File: src/rtl/fetch_sequencer_if.sv
// Fetch-side bundle: instruction-memory handshake, decode handshake, and control inputs.
interface fetch_if;
    logic        imem_req;
    logic [31:0] imem_addr;
    logic        imem_ack;
    logic [31:0] imem_rdata;
    logic        instr_valid;
    logic [31:0] instr;
    logic [31:0] instr_pc;
    logic        stall;
    logic        redirect_valid;
    logic [31:0] redirect_target;
    logic        halt;
    logic [31:0] pc_out;
    logic        fault;

    // master = fetch sequencer, slave = memory/decode/control environment
    modport master (
        output imem_req, imem_addr, instr_valid, instr, instr_pc, pc_out, fault,
        input  imem_ack, imem_rdata, stall, redirect_valid, redirect_target, halt
    );

    modport slave (
        input  imem_req, imem_addr, instr_valid, instr, instr_pc, pc_out, fault,
        output imem_ack, imem_rdata, stall, redirect_valid, redirect_target, halt
    );
endinterface

File: src/rtl/fetch_sequencer.sv
// RV32I fetch sequencer: owns the PC, issues imem requests, hands words to decode,
// and applies redirects, halts and sticky fault detection.
module fetch_sequencer #(
    parameter logic [31:0] RESET_VECTOR = 32'h0000_0000,
    parameter int unsigned MAX_WAIT     = 15
) (
    input logic     clk,
    input logic     reset,
    fetch_if.master bus
);
    localparam int unsigned XLEN  = 32;
    localparam int unsigned CNT_W = $clog2(MAX_WAIT + 1);
    localparam logic [XLEN-1:0] NOP = 32'h0000_0013;

    typedef enum logic [2:0] {
        S_IDLE,
        S_FETCH,
        S_DELIVER,
        S_HALTED,
        S_FAULT
    } state_t;

    state_t            state, state_next;
    logic [XLEN-1:0]   pc, pc_next;
    logic [XLEN-1:0]   instr_q, instr_next;
    logic [XLEN-1:0]   ipc_q, ipc_next;
    logic              valid_q, valid_next;
    logic              fault_q, fault_next;
    logic [CNT_W-1:0]  cnt, cnt_next, cnt_inc;
    logic              active_c;

    // State register
    always_ff @(posedge clk) begin
        if (reset) begin
            state <= S_IDLE;
        end else begin
            state <= state_next;
        end
    end

    // Next-state and datapath control; halt beats redirect beats ack/stall
    always_comb begin
        state_next = state;
        pc_next    = pc;
        instr_next = instr_q;
        ipc_next   = ipc_q;
        valid_next = valid_q;
        fault_next = fault_q;
        cnt_next   = cnt;
        cnt_inc    = cnt + CNT_W'(1);
        active_c   = (state == S_IDLE) || (state == S_FETCH) || (state == S_DELIVER);

        if (active_c) begin
            if (bus.halt) begin
                state_next = S_HALTED;
                valid_next = 1'b0;
            end else if (bus.redirect_valid) begin
                valid_next = 1'b0;
                if (bus.redirect_target[1:0] != 2'b00) begin
                    state_next = S_FAULT;
                    fault_next = 1'b1;
                end else begin
                    pc_next    = bus.redirect_target;
                    cnt_next   = '0;
                    state_next = S_FETCH;
                end
            end else begin
                case (state)
                    S_IDLE: state_next = S_FETCH;
                    S_FETCH: begin
                        if (bus.imem_ack) begin
                            instr_next = bus.imem_rdata;
                            ipc_next   = pc;
                            pc_next    = pc + XLEN'(4);
                            valid_next = 1'b1;
                            cnt_next   = '0;
                            state_next = S_DELIVER;
                        end else if (cnt_inc == CNT_W'(MAX_WAIT)) begin
                            cnt_next   = cnt_inc;
                            fault_next = 1'b1;
                            state_next = S_FAULT;
                        end else begin
                            cnt_next = cnt_inc;
                        end
                    end
                    S_DELIVER: begin
                        if (!bus.stall) begin
                            valid_next = 1'b0;
                            state_next = S_FETCH;
                        end
                    end
                    default: ;
                endcase
            end
        end
    end

    // Datapath registers
    always_ff @(posedge clk) begin
        if (reset) begin
            pc      <= RESET_VECTOR;
            instr_q <= NOP;
            ipc_q   <= '0;
            valid_q <= 1'b0;
            fault_q <= 1'b0;
            cnt     <= '0;
        end else begin
            pc      <= pc_next;
            instr_q <= instr_next;
            ipc_q   <= ipc_next;
            valid_q <= valid_next;
            fault_q <= fault_next;
            cnt     <= cnt_next;
        end
    end

    assign bus.imem_req    = (state == S_FETCH);
    assign bus.imem_addr   = pc;
    assign bus.pc_out      = pc;
    assign bus.instr       = instr_q;
    assign bus.instr_pc    = ipc_q;
    assign bus.instr_valid = valid_q;
    assign bus.fault       = fault_q;
endmodule

File: src/flat_wrapper.sv
// flat-port wrapper written by rule: the top's interface ports become plain ports
module fetch_sequencer_flat 
#(
    parameter logic [31:0] RESET_VECTOR = 32'h0000_0000,
    parameter int unsigned MAX_WAIT     = 15
)
  (clk, reset, bus_imem_req, bus_imem_addr, bus_instr_valid, bus_instr, bus_instr_pc, bus_pc_out, bus_fault, bus_imem_ack, bus_imem_rdata, bus_stall, bus_redirect_valid, bus_redirect_target, bus_halt);
  fetch_if bus_i ();
  input logic clk;
  input logic reset;
  output wire logic [$bits(bus_i.imem_req)-1:0] bus_imem_req;
  output wire logic [$bits(bus_i.imem_addr)-1:0] bus_imem_addr;
  output wire logic [$bits(bus_i.instr_valid)-1:0] bus_instr_valid;
  output wire logic [$bits(bus_i.instr)-1:0] bus_instr;
  output wire logic [$bits(bus_i.instr_pc)-1:0] bus_instr_pc;
  output wire logic [$bits(bus_i.pc_out)-1:0] bus_pc_out;
  output wire logic [$bits(bus_i.fault)-1:0] bus_fault;
  input wire logic [$bits(bus_i.imem_ack)-1:0] bus_imem_ack;
  input wire logic [$bits(bus_i.imem_rdata)-1:0] bus_imem_rdata;
  input wire logic [$bits(bus_i.stall)-1:0] bus_stall;
  input wire logic [$bits(bus_i.redirect_valid)-1:0] bus_redirect_valid;
  input wire logic [$bits(bus_i.redirect_target)-1:0] bus_redirect_target;
  input wire logic [$bits(bus_i.halt)-1:0] bus_halt;
  assign bus_imem_req = bus_i.imem_req;
  assign bus_imem_addr = bus_i.imem_addr;
  assign bus_instr_valid = bus_i.instr_valid;
  assign bus_instr = bus_i.instr;
  assign bus_instr_pc = bus_i.instr_pc;
  assign bus_pc_out = bus_i.pc_out;
  assign bus_fault = bus_i.fault;
  assign bus_i.imem_ack = bus_imem_ack;
  assign bus_i.imem_rdata = bus_imem_rdata;
  assign bus_i.stall = bus_stall;
  assign bus_i.redirect_valid = bus_redirect_valid;
  assign bus_i.redirect_target = bus_redirect_target;
  assign bus_i.halt = bus_halt;
  fetch_sequencer #(.RESET_VECTOR(RESET_VECTOR), .MAX_WAIT(MAX_WAIT)) u_core (.clk(clk), .reset(reset), .bus(bus_i));
endmodule
File: config.mk
export PLATFORM = asap7
export DESIGN_NAME = fetch_sequencer_flat
export DESIGN_NICKNAME = d
export VERILOG_FILES = /design/src/rtl/fetch_sequencer_if.sv /design/src/rtl/fetch_sequencer.sv /design/src/flat_wrapper.sv
export SDC_FILE = /design/constraint.sdc
export NUM_CORES = 1
export LEC_CHECK = 0
export ABC_AREA = 1
export BUFFER_PORTS_ARGS = -buffer_cell BUFx2_ASAP7_75t_R
export CELL_PAD_IN_SITES_DETAIL_PLACEMENT = 1
export CELL_PAD_IN_SITES_GLOBAL_PLACEMENT = 2
export CORE_ASPECT_RATIO = 1.25
export CORE_MARGIN = 1
export CORE_UTILIZATION = 25
export CORNER = BC
export CTS_BUF_LIST = BUFx8_ASAP7_75t_R
export DETAILED_ROUTE_END_ITERATION = 12
export HOLD_SLACK_MARGIN = 12.0
export PLACE_DENSITY_LB_ADDON = 0.15
export SYNTH_ARGS = -nofsm -noshare
export SYNTH_HDL_FRONTEND = slang
export SYNTH_SLANG_ARGS = --single-unit
File: constraint.sdc
# times in ps, capacitances in fF
create_clock -name clk -period 550 [get_ports clk]
set_input_delay 55 -clock clk [delete_from_list [all_inputs] [get_ports clk]]
set_output_delay 55 -clock clk [all_outputs]
set_load 0.5 [all_outputs]
# After elaboration in Yosys (flattened, before gate mapping)
# Index checks and enable logic that the tools add are counted.
[totals]
register_bits = 105
latchBits = 0
mem_bits_rw = 0
rom_bits = 0
inputBits = 70
output_inout_bits = 131
n_memories = 0
[classes]
addsub = 2
mul = 0
n_div = 0
n_lt_le_gt_ge = 0
eq_ne = 9
shift = 0
muxes = 25
bitwise = 2
reduce_logical = 15
[op_table]
columns = ["cell", "n"]
rows = [
  ["$mux W32", 4],
  ["$add A32 B3 Y32 const B", 1],
  ["$mux W3", 6],
  ["$mux W4", 4],
  ["$reduce_and A4 Y1", 3],
  ["$reduce_and A5 Y1", 2],
  ["$mux W1", 9],
  ["$pmux W3 S3", 1],
  ["$reduce_bool A2 Y1", 4],
  ["$reduce_and A6 Y1", 1],
  ["$ne A5 B1 Y1 const B", 1],
  ["$reduce_bool A5 Y1", 1],
  ["$add A4 B1 Y4 const B", 1],
  ["$eq A4 B4 Y1 const B", 1],
  ["$ne A2 B1 Y1 const B", 2],
  ["$ne A4 B1 Y1 const B", 1],
  ["$ne A4 B4 Y1 const B", 1],
  ["$reduce_bool A4 Y1", 1],
  ["$eq A3 B1 Y1 const B", 1],
  ["$eq A3 B2 Y1 const B", 1],
  ["$logic_not A3 Y1", 1],
  ["$logic_or A1 B1 Y1", 2],
  ["$ne A2 B2 Y1 const B", 1],
  ["$not A1 Y1", 2],
  ["$pmux W1 S2", 1],
]

# Depth between registers and ports, before layout
# Gate-level depths: netlist of run 1.
[logic_depth]
ltp_word = 7
mapped_depth = 9

# Worst setup path after synthesis of run 1
# No wires, ideal clock.
[synth_timing]
path_type = "input -> register"
start = "in bus_redirect_valid"
end = "reg u_core.pc[15], in the netlist u_core.bus.imem_addr[15]"
setup_time_ps = 14.8
arrival_time_ps = 194.7
t_required_ps = 535.2
setup_slack_ps = 340.5
path_stages = 8
path_buffers = 2
path_cell_list = "BUFx3 INVx2 OA21x2 NAND2x1 AOI211x1 BUFx6f NAND2x1 OAI21x1"
[synth_via]
elab_chain_cells = 2
word_cells_on_any_way = 5
cone_classes = "eq/ne: 1; mux: 1; reduce/logical: 3"
[synth_rtl]
columns = ["element", "line_no", "rtl"]
rows = [
  ["start, declared", "flat_wrapper.sv:21", "input wire logic [$bits(bus_i.redirect_valid)-1:0] bus_redirect_valid;"],
  ["$ne A2 B2 Y1 (no line) / $reduce_bool A2 Y1 (equally long branches)", "n/a", ""],
  ["$reduce_and A5 Y1 (no line)", "n/a", ""],
  ["end signal, assigned", "fetch_sequencer.sv:108", "pc <= pc_next;"],
  ["end, declared", "fetch_sequencer.sv:24", "logic [XLEN-1:0] pc, pc_next;"],
]
# Several ways; a longest one is shown, not always the timed one.
# A chain may end at the register's enable or synchronous reset.

# Worst setup path after layout of run 1
[layout_timing]
start = "in bus_redirect_valid"
end = "reg u_core.pc[2], in the netlist u_core.bus.imem_addr[2]"
# The elaborated chain is that of the path after synthesis.

==> results.txt, run 1 <==
mapped cell area - 88.85 um^2
Root Buffer - BUFx8
CTS Hold Buffers Added - 0
CTS Buffer Depth - 2
Setup crit start kind - input port
Clk Latency, worst-skew pair - 45 ps
CP Depth - 10
Setup Skew - 2.852 ps
type of the worst setup path - input port to register
most frequent cells in the layout - BUFx2, OA21x2, INVx1, DFFHQNx1, NAND2x1
CP Buf/Inv Count - 5
Overflow after GRT - 0
status - finished, final reports clean
via-per-instance ratio - 6.008
Pre-Repair DR Iteration Count - 3
RD Place Congestion - 0.5227
residual DRC count - 0
Synth top area share - 0.3446
Worst path max stage delay - 51 ps
sequential element share of the synthesized area - 0.3446
DP HPWL - 1746 um
syn_area_per_cell - 0.1177 um^2
# diodes - 0
final hold slack - 33.89 ps
via count - 6381
Max Clk Rate - 3336 MHz
Setup TNS Final - 0 ps
Critical path destination - u_core.bus.imem_addr[2]
cell family with most CP delay - buffers and inverters
power per cell area - 6100 mW/mm^2
Placed Area - 103.3 um^2
Lkg Pwr - 66.99 nW
Synth area leaders - DFFHQNx1, OA21x2, NAND2x1, NOR2x1, INVx1
Post-CTS Setup Inserts - 0
Initial Util - 0.2545
CTS resizes - 0
number of global-route vias before repair - 6588
die extent in y - 23.08 um
Area Growth Syn to Fin - 19.41%
synth unique cells - 24
count of final max-slew check failures - 0
commonest non-fill, non-tap cell in the layout - BUFx2
full die area - 435.2 um^2
DRT iter0 DRCs - 84
unrepaired setup endpoints after global routing - no
IO Port Bufs - 200
Routed WL - 2367 um
type of the worst min-delay path - input port to register
I/O Pins - 201
Crit. Startpoint - bus_redirect_valid
Ys Warns - 1
CTS tree - built
Nets - 973
Reg2Reg Depth - 8
core area - 349.1 um^2
period utilization - 0.5451
first-pass GRT wire length - 3621 um
R2R setup slack - 285 ps
Worst Tran Pin Value - 205.1 ps
final hold vios - 0
CTS H-tree depth - 3
CTS clk-pin slew, worst paths - 17 ps
Tmin final - 299.8 ps
R2R Path Start - u_core.state[2]
Crit Path Max Fanout - 42
maximum VDD drop - 1762 uV
die width - 18.86 um
Sink Count - 105
Final ANT Viol Nets - 0
total of max-cap violations - 0
share of layout cells above drive strength 1 - 0.4515
CP Cell Sequence - BUFx2 > INVx2 > OA21x2 > NAND2x1 > INVx1 > OAI21x1 > BUFx3 > INVx1 > NAND2x1 > AOI21x1
Hold Startpoint - bus_imem_rdata[0]
Rows - 77
Fillers - 2039
Arr. time, crit path - 331 ps
slew margin rel. - 0.3590
Post-Syn Instances - 755
worst endpoint required time - 582 ps
DR WL/cell - 2.229 um
syn nets - 825
Slowest-stage cell, CP - BUFx3
post-synthesis register bit count - 105
Synth area leader - DFFHQNx1
post-route cell area - 106.1 um^2
Setup-failing EPs final - 0
CP endpoint kind - register
Num CTS Buffers - 9
GRT Total Usage - 0.06738
largest net degree at the start of global routing - 66
FF-to-FF End - u_core.bus.imem_addr[2]
-- power by group --
| part | switching [W] | leakage (nW) | internal [W] |
|---|---|---|---|
| clock | 0.000119 | 1.99 | 0.0000908 |
| combinational | 0.0000618 | 47.9 | 0.0000608 |
| sequential | 0.00000973 | 17.1 | 0.000305 |
| total | 0.000190 | 67.0 | 0.000457 |
-- synth_stat cells --
library cell  number
AO21x1            13
NAND2x1           90
AND4x1             1
NAND2x2            4
INVx1            116
NAND3x1           29
XOR2x2             6
BUFx6f             2
OAI21x1           43
AOI221x1           1
INVx2              2
OR2x2             31
NOR2x1            64
OA21x2           129
AND3x1             4
AND2x2            12
NOR3x1             1
INVx4              1
BUFx3              4
AND2x4             1
DFFHQNx1         105
AOI21x1           32
BUFx2             62
AOI211x1           2
-- flip-flops by register name (all words and copies together), names as in the netlist --
register,cells
u_core.bus.instr_valid,1
u_core.cnt,4
u_core.bus.fault,1
u_core.bus.instr,32
u_core.state,3
u_core.bus.instr_pc,32
u_core.bus.imem_addr,32
-- layout make-up --
cell class / instances / area (um^2) / share of cell area
multi-input combinational: 463 / 47.85 / 0.4510
sequential: 105 / 30.62 / 0.2886
timing repair buffer: 205 / 15.08 / 0.1421
inverter: 119 / 5.307 / 0.05002
tap: 154 / 4.491 / 0.04232
clock buffer: 10 / 1.750 / 0.01649
clock inverter: 6 / 1.006 / 0.009482
-- worst min-delay path by stage --
stage / slack (ps) / cells after the start / end
finish: 34 / 3 / u_core.bus.instr[0]
global route: 30 / 3 / u_core.bus.instr[25]
CTS: 31 / 3 / u_core.bus.instr[0]
detailed placement: 37 / 1 / u_core.bus.fault
global placement: 36 / 1 / u_core.bus.fault
floorplan: 35 / 1 / u_core.bus.fault
-- metal layers --
| layer | vias to the layer above | part of all wire | track usage | wire length, um |
|---|---|---|---|---|
| M1 | 2637 | - | - | - |
| M2 | 3378 | 0.45 | 0.1509 | 1057 |
| M3 | 271 | 0.45 | 0.1328 | 1075 |
| M4 | 95 | 0.061 | 0.02153 | 145 |
| M5 | 0 | 0.038 | 0.02387 | 89 |
| M6 | 0 | 0 | 0 | 0 |
| M7 | - | 0 | 0 | 0 |
-- cell families (layout without fill, tap and decap cells) --
group | Yosys count | count (layout) | share of synthesized area
buffers and inverters | 187 | 340 | 0.1175
AND/OR/NAND/NOR | 237 | 237 | 0.2614
flip-flops | 105 | 105 | 0.3446
XOR/XNOR | 6 | 6 | 0.01083
AO/OA/AOI/OAI | 220 | 220 | 0.2657
-- worst reg2reg max path, delay by kind of cell, from the launching register on --
family,cells,stage delay (ps)
AO/OA/AOI/OAI,3,81
buffers and inverters,3,100
flip-flops,1,49
AND/OR/NAND/NOR,2,23
-- stage by stage --
| step | utilization | setup slack (ps) | instances | power [W] |
|---|---|---|---|---|
| after global routing | 0.3039 | 234.5 | 1062 | 0.0006703 |
| after global placement | 0.2960 | 204.4 | 1046 | 0.0004504 |
| after CTS | 0.3039 | 251.5 | 1062 | 0.0006565 |
| final | 0.3039 | 250.2 | 1062 | 0.0006472 |
| after detailed placement | 0.2960 | 202.9 | 1046 | 0.0004505 |
| after floorplan | - | 340.5 | 755 | 0.0004164 |
No activity file was read; power rests on OpenSTA's default activity.
==> run 2: changes to the inputs <==
==> constraint.sdc (replaced) <==
# times in ps, capacitances in fF
create_clock -name clk -period 251 [get_ports clk]
set_input_delay 25.1 -clock clk [delete_from_list [all_inputs] [get_ports clk]]
set_output_delay 25.1 -clock clk [all_outputs]
set_load 0.5 [all_outputs]
==> results.txt, run 2 (same netlist as run 1, synthesis figures left out) <==
final hold slack - 17.30 ps
Post-CTS Setup Inserts - 0
total of max-cap violations - 0
via-per-instance ratio - 5.859
Setup-failing EPs final - 0
Top cell by count, worst path - OA21x2
cell family with most CP delay - simple AND/OR/NAND/NOR gates
Worst Tran Pin Value - 116.8 ps
number of global-route vias before repair - 6804
RD Place Congestion - 0.5235
commonest non-fill, non-tap cell in the layout - BUFx2
Hold Path Cell Cnt - 4
CP endpoint kind - register
Routed WL - 2393 um
placed cell count - 1058
DR WL/cell - 2.108 um
Fillers - 2107
Nets - 1046
Rows - 77
Hold Startpoint - bus_imem_rdata[4]
Placed Area - 104.6 um^2
R2R Path Start - u_core.state[2]
Crit Path Max Fanout - 50
Setup Skew - 3.176 ps
post-route cell area - 111.4 um^2
period utilization - 0.8461
IO Port Bufs - 200
Arr. time, crit path - 248 ps
Final ANT Viol Nets - 0
maximum VDD drop - 2591 uV
largest net degree at the start of global routing - 51
unrepaired setup endpoints after global routing - no
Hold Path Sink - u_core.bus.instr[4]
residual DRC count - 0
CTS clk-pin slew, worst paths - 16 ps
die extent in y - 23.08 um
Post-Layout Cell Count - 1135
Clk Latency, worst-skew pair - 44 ps
Tmin final - 212.4 ps
Area Growth Syn to Fin - 25.40%
R2R setup slack - 39 ps
register area - 30.62 um^2
CTS tree - built
DP HPWL - 1835 um
Initial Util - 0.2545
first-pass GRT wire length - 3676 um
Reg2Reg Depth - 6
worst endpoint required time - 287 ps
core area - 349.1 um^2
Overflow after GRT - 0
Slowest-stage cell, CP - DFFHQNx1
I/O Pins - 201
full die area - 435.2 um^2
die width - 18.86 um
status - finished, final reports clean
via count - 6650
CP Cell Sequence - AND2x4 > AND3x1 > NAND2x2 > BUFx6f > OA21x2 > OA21x2
# diodes - 0
type of the worst setup path - register to register
CP Buf/Inv Count - 1
Worst path max stage delay - 48 ps
Num CTS Buffers - 9
GRT Total Usage - 0.06717
DRT iter0 DRCs - 59
Lkg Pwr - 71.10 nW
Setup TNS Final - 0 ps
Sink Count - 105
share of layout cells above drive strength 1 - 0.4924
CTS Buffer Depth - 2
slew margin rel. - 0.6349
most frequent cells in the layout - BUFx2, OA21x2, INVx1, DFFHQNx1, NAND2x1
Root Buffer - BUFx8
Setup crit start kind - register
final hold vios - 0
CTS H-tree depth - 3
Max Clk Rate - 4709 MHz
FF-to-FF End - u_core.bus.instr_pc[24]
area occupied by multi-input gates - 47.85 um^2
power per cell area - 12970 mW/mm^2
Pre-Repair DR Iteration Count - 3
count of final max-slew check failures - 0
CTS resizes - 0
type of the worst min-delay path - input port to register
Core Util, Final - 0.3191
run 2: worst max-delay path by stage:
stage	startpoint	cells past startpoint	end	slack [ps]
2_1_floorplan	u_core.state[2]	8	u_core.bus.imem_addr[7]	53
3_3_place_gp	bus_redirect_valid	9	u_core.bus.imem_addr[6]	33
3_5_place_dp	bus_redirect_valid	9	u_core.bus.imem_addr[6]	33
4_1_cts	u_core.bus.imem_addr[2]	8	u_core.bus.imem_addr[30]	36
5_1_grt	u_core.bus.imem_addr[2]	8	u_core.bus.imem_addr[30]	28
6_report	u_core.state[2]	6	u_core.bus.instr_pc[24]	39
run 2: cell type report:
type / instances / area share
Clock inverter: 4 / 0.002748
Inverter: 119 / 0.04763
Sequential cell: 105 / 0.2748
Multi-Input combinational cell: 463 / 0.4295
Tap cell: 154 / 0.04030
Timing Repair Buffer: 278 / 0.1862
Clock buffer: 12 / 0.01884
run 2: per-stage QoR:
step / power [W] / worst slack, ps
after floorplan: 0.0009123 / 52.74
final: 0.001445 / 38.63
after CTS: 0.001462 / 36.16
after global placement: 0.0009890 / 33.48
after detailed placement: 0.0009885 / 32.58
after global routing: 0.001493 / 28.00
run 2: power breakdown:
group | switching, W | internal [W]
clock network | 0.000238 | 0.000224
logic | 0.000143 | 0.000150
registers | 0.0000215 | 0.000669
run 2: repair_timing:
item / 4_1_cts / 5_1_grt
hold buffers: 61 / 0
hold endpoints to repair: 66 / 0
setup endpoints to repair: 0 / 0
run 2: worst register-to-register path: stages (launching register included):
cell and delay (ps):
DFFHQNx1 48, AND2x4 23, AND3x1 19, NAND2x2 15, BUFx6f 22, OA21x2 62
OA21x2 16
run 2: metal layers:
| layer | vias to the layer above | track usage | share of wire | wire [um] |
|---|---|---|---|---|
| M5 | 0 | 0.01928 | 0.034 | 81 |
| M4 | 90 | 0.01966 | 0.051 | 122 |
| M1 | 2783 | - | - | - |
| M6 | 0 | 0 | 0 | 0 |
| M2 | 3509 | 0.1554 | 0.45 | 1085 |
| M7 | - | 0 | 0 | 0 |
| M3 | 268 | 0.1329 | 0.46 | 1104 |
==> run 3: changes to the inputs <==
==> constraint.sdc (replaced) <==
# times in ps, capacitances in fF
create_clock -name clk -period 200 [get_ports clk]
set_input_delay 20 -clock clk [delete_from_list [all_inputs] [get_ports clk]]
set_output_delay 20 -clock clk [all_outputs]
set_load 0.5 [all_outputs]
==> results.txt, run 3 (same netlist as run 1, synthesis figures left out) <==
Reg2Reg Depth - 6
maximum VDD drop - 4000 uV
unrepaired setup endpoints after global routing - no
slew margin rel. - 0.7928
full die area - 435.2 um^2
DRT iter0 DRCs - 72
Worst Tran Pin Value - 66.30 ps
Slowest-stage cell, CP - DFFHQNx1
Worst path max stage delay - 45 ps
CTS Buffer Depth - 2
type of the worst setup path - register to register
CTS H-tree depth - 3
Post-Layout Cell Count - 1183
Hold Path Cell Cnt - 6
Clk Latency, worst-skew pair - 45 ps
worst endpoint required time - 237 ps
via count - 6944
core area - 349.1 um^2
Max Clk Rate - 5220 MHz
CP Cell Sequence - AND2x4 > AND3x1 > NAND2x2 > BUFx6f > OA21x2 > OA21x2
Fillers - 2142
FF-to-FF End - u_core.bus.instr[11]
type of the worst min-delay path - input port to register
CTS clk-pin slew, worst paths - 17 ps
Pre-Repair DR Iteration Count - 3
Placed Area - 106.3 um^2
Crit Path Max Fanout - 40
cell family with most CP delay - simple AND/OR/NAND/NOR gates
Overflow after GRT - 0
I/O Pins - 201
number of global-route vias before repair - 7084
Routed M4 length - 126 um
Setup TNS Final - 0 ps
Setup Skew - 3.850 ps
Final ANT Viol Nets - 0
die extent in y - 23.08 um
Initial Util - 0.2545
Hold Path Sink - u_core.bus.imem_addr[7]
Sink Count - 105
DR WL/cell - 2.098 um
largest net degree at the start of global routing - 41
post-route cell area - 115.4 um^2
Root Buffer - BUFx8
via-per-instance ratio - 5.870
Rows - 77
most frequent cells in the layout - BUFx2, OA21x2, INVx1, DFFHQNx1, NAND2x1
R2R setup slack - 8 ps
Routed WL - 2482 um
total of max-cap violations - 0
final hold vios - 0
Lkg Pwr - 74.88 nW
DP HPWL - 1895 um
count of final max-slew check failures - 0
status - finished, final reports clean
residual DRC count - 0
CP endpoint kind - register
M2 WL - 1133 um
Num CTS Buffers - 9
Hold Startpoint - bus_redirect_target[7]
first-pass GRT wire length - 3784 um
placed cell count - 1074
Setup-failing EPs final - 0
CTS tree - built
Arr. time, crit path - 228 ps
share of layout cells above drive strength 1 - 0.5170
R2R Path Start - u_core.state[1]
# diodes - 0
GRT Total Usage - 0.06955
IO Port Bufs - 200
Setup crit start kind - register
power per cell area - 15550 mW/mm^2
RD Place Congestion - 0.5274
Top cell by count, worst path - OA21x2
CP Buf/Inv Count - 1
Nets - 1095
commonest non-fill, non-tap cell in the layout - BUFx2
wire length on M3 - 1145 um
Post-CTS Setup Inserts - 0
die width - 18.86 um
Area Growth Syn to Fin - 29.83%
Tmin final - 191.6 ps
period utilization - 0.9578
## run 3: worst max-delay path by stage
stage                                         from                       end  slack (ps)  cells past startpoint
final                              u_core.state[1]      u_core.bus.instr[11]           8                      6
after CTS                  u_core.bus.imem_addr[4]  u_core.bus.imem_addr[21]           9                      8
after global placement     u_core.bus.imem_addr[4]  u_core.bus.imem_addr[21]           9                      8
after global routing      u_core.bus.imem_addr[11]  u_core.bus.imem_addr[22]        0.04                      8
after floorplan                    u_core.state[2]   u_core.bus.imem_addr[7]           2                      8
after detailed placement   u_core.bus.imem_addr[4]  u_core.bus.imem_addr[21]           8                      8
## run 3: metal layers
metal | vias to the layer above | global-route usage | share of wire
M1 | 2880 | - | -
M2 | 3698 | 0.1602 | 0.46
M3 | 269 | 0.1396 | 0.46
M4 | 97 | 0.02020 | 0.051
M5 | 0 | 0.01825 | 0.031
M6 | 0 | 0 | 0
M7 | - | 0 | 0
## run 3: worst reg2reg max path: cells and delay by family (launching register included)
| family | cells | stage delay (ps) |
|---|---|---|
| AOI/OAI and AO/OA | 2 | 60 |
| and+or+nand+nor | 3 | 56 |
| DFF | 1 | 45 |
| buffers and inverters | 1 | 23 |
## run 3: power breakdown
part	switching (W)	internal [W]	total, W
combinational	0.000186	0.000204	0.000390
sequential	0.0000252	0.000840	0.000866
clock	0.000298	0.000240	0.000538
total	0.000510	0.00128	0.00179
## run 3: cell type report
class / instances / area (um^2) / area share
sequential: 105 / 30.62 / 0.2654
timing repair buffer: 327 / 24.90 / 0.2159
tap: 154 / 4.491 / 0.03893
inverter: 119 / 5.307 / 0.04601
clock inverter: 5 / 0.3791 / 0.003286
clock buffer: 10 / 1.750 / 0.01517
multi-input combinational: 463 / 47.91 / 0.4153
## run 3: metrics by stage
step                total power, W    util  setup WS [ps]  hold slack (ps)
finish                    0.001794  0.3304          8.439            13.93
global route              0.001857  0.3304        0.04424            13.06
CTS                       0.001820  0.3302          8.576            12.50
detailed placement        0.001249  0.3045          7.908            36.58
global placement          0.001249  0.3045          9.470            36.30
floorplan                 0.001145       -          1.740            30.91
## run 3: timing repair
action	in CTS	in global routing
setup endpoints to repair	0	1
endpoints found under the hold margin	67	0
resized for setup	0	1
hold buffers	94	0
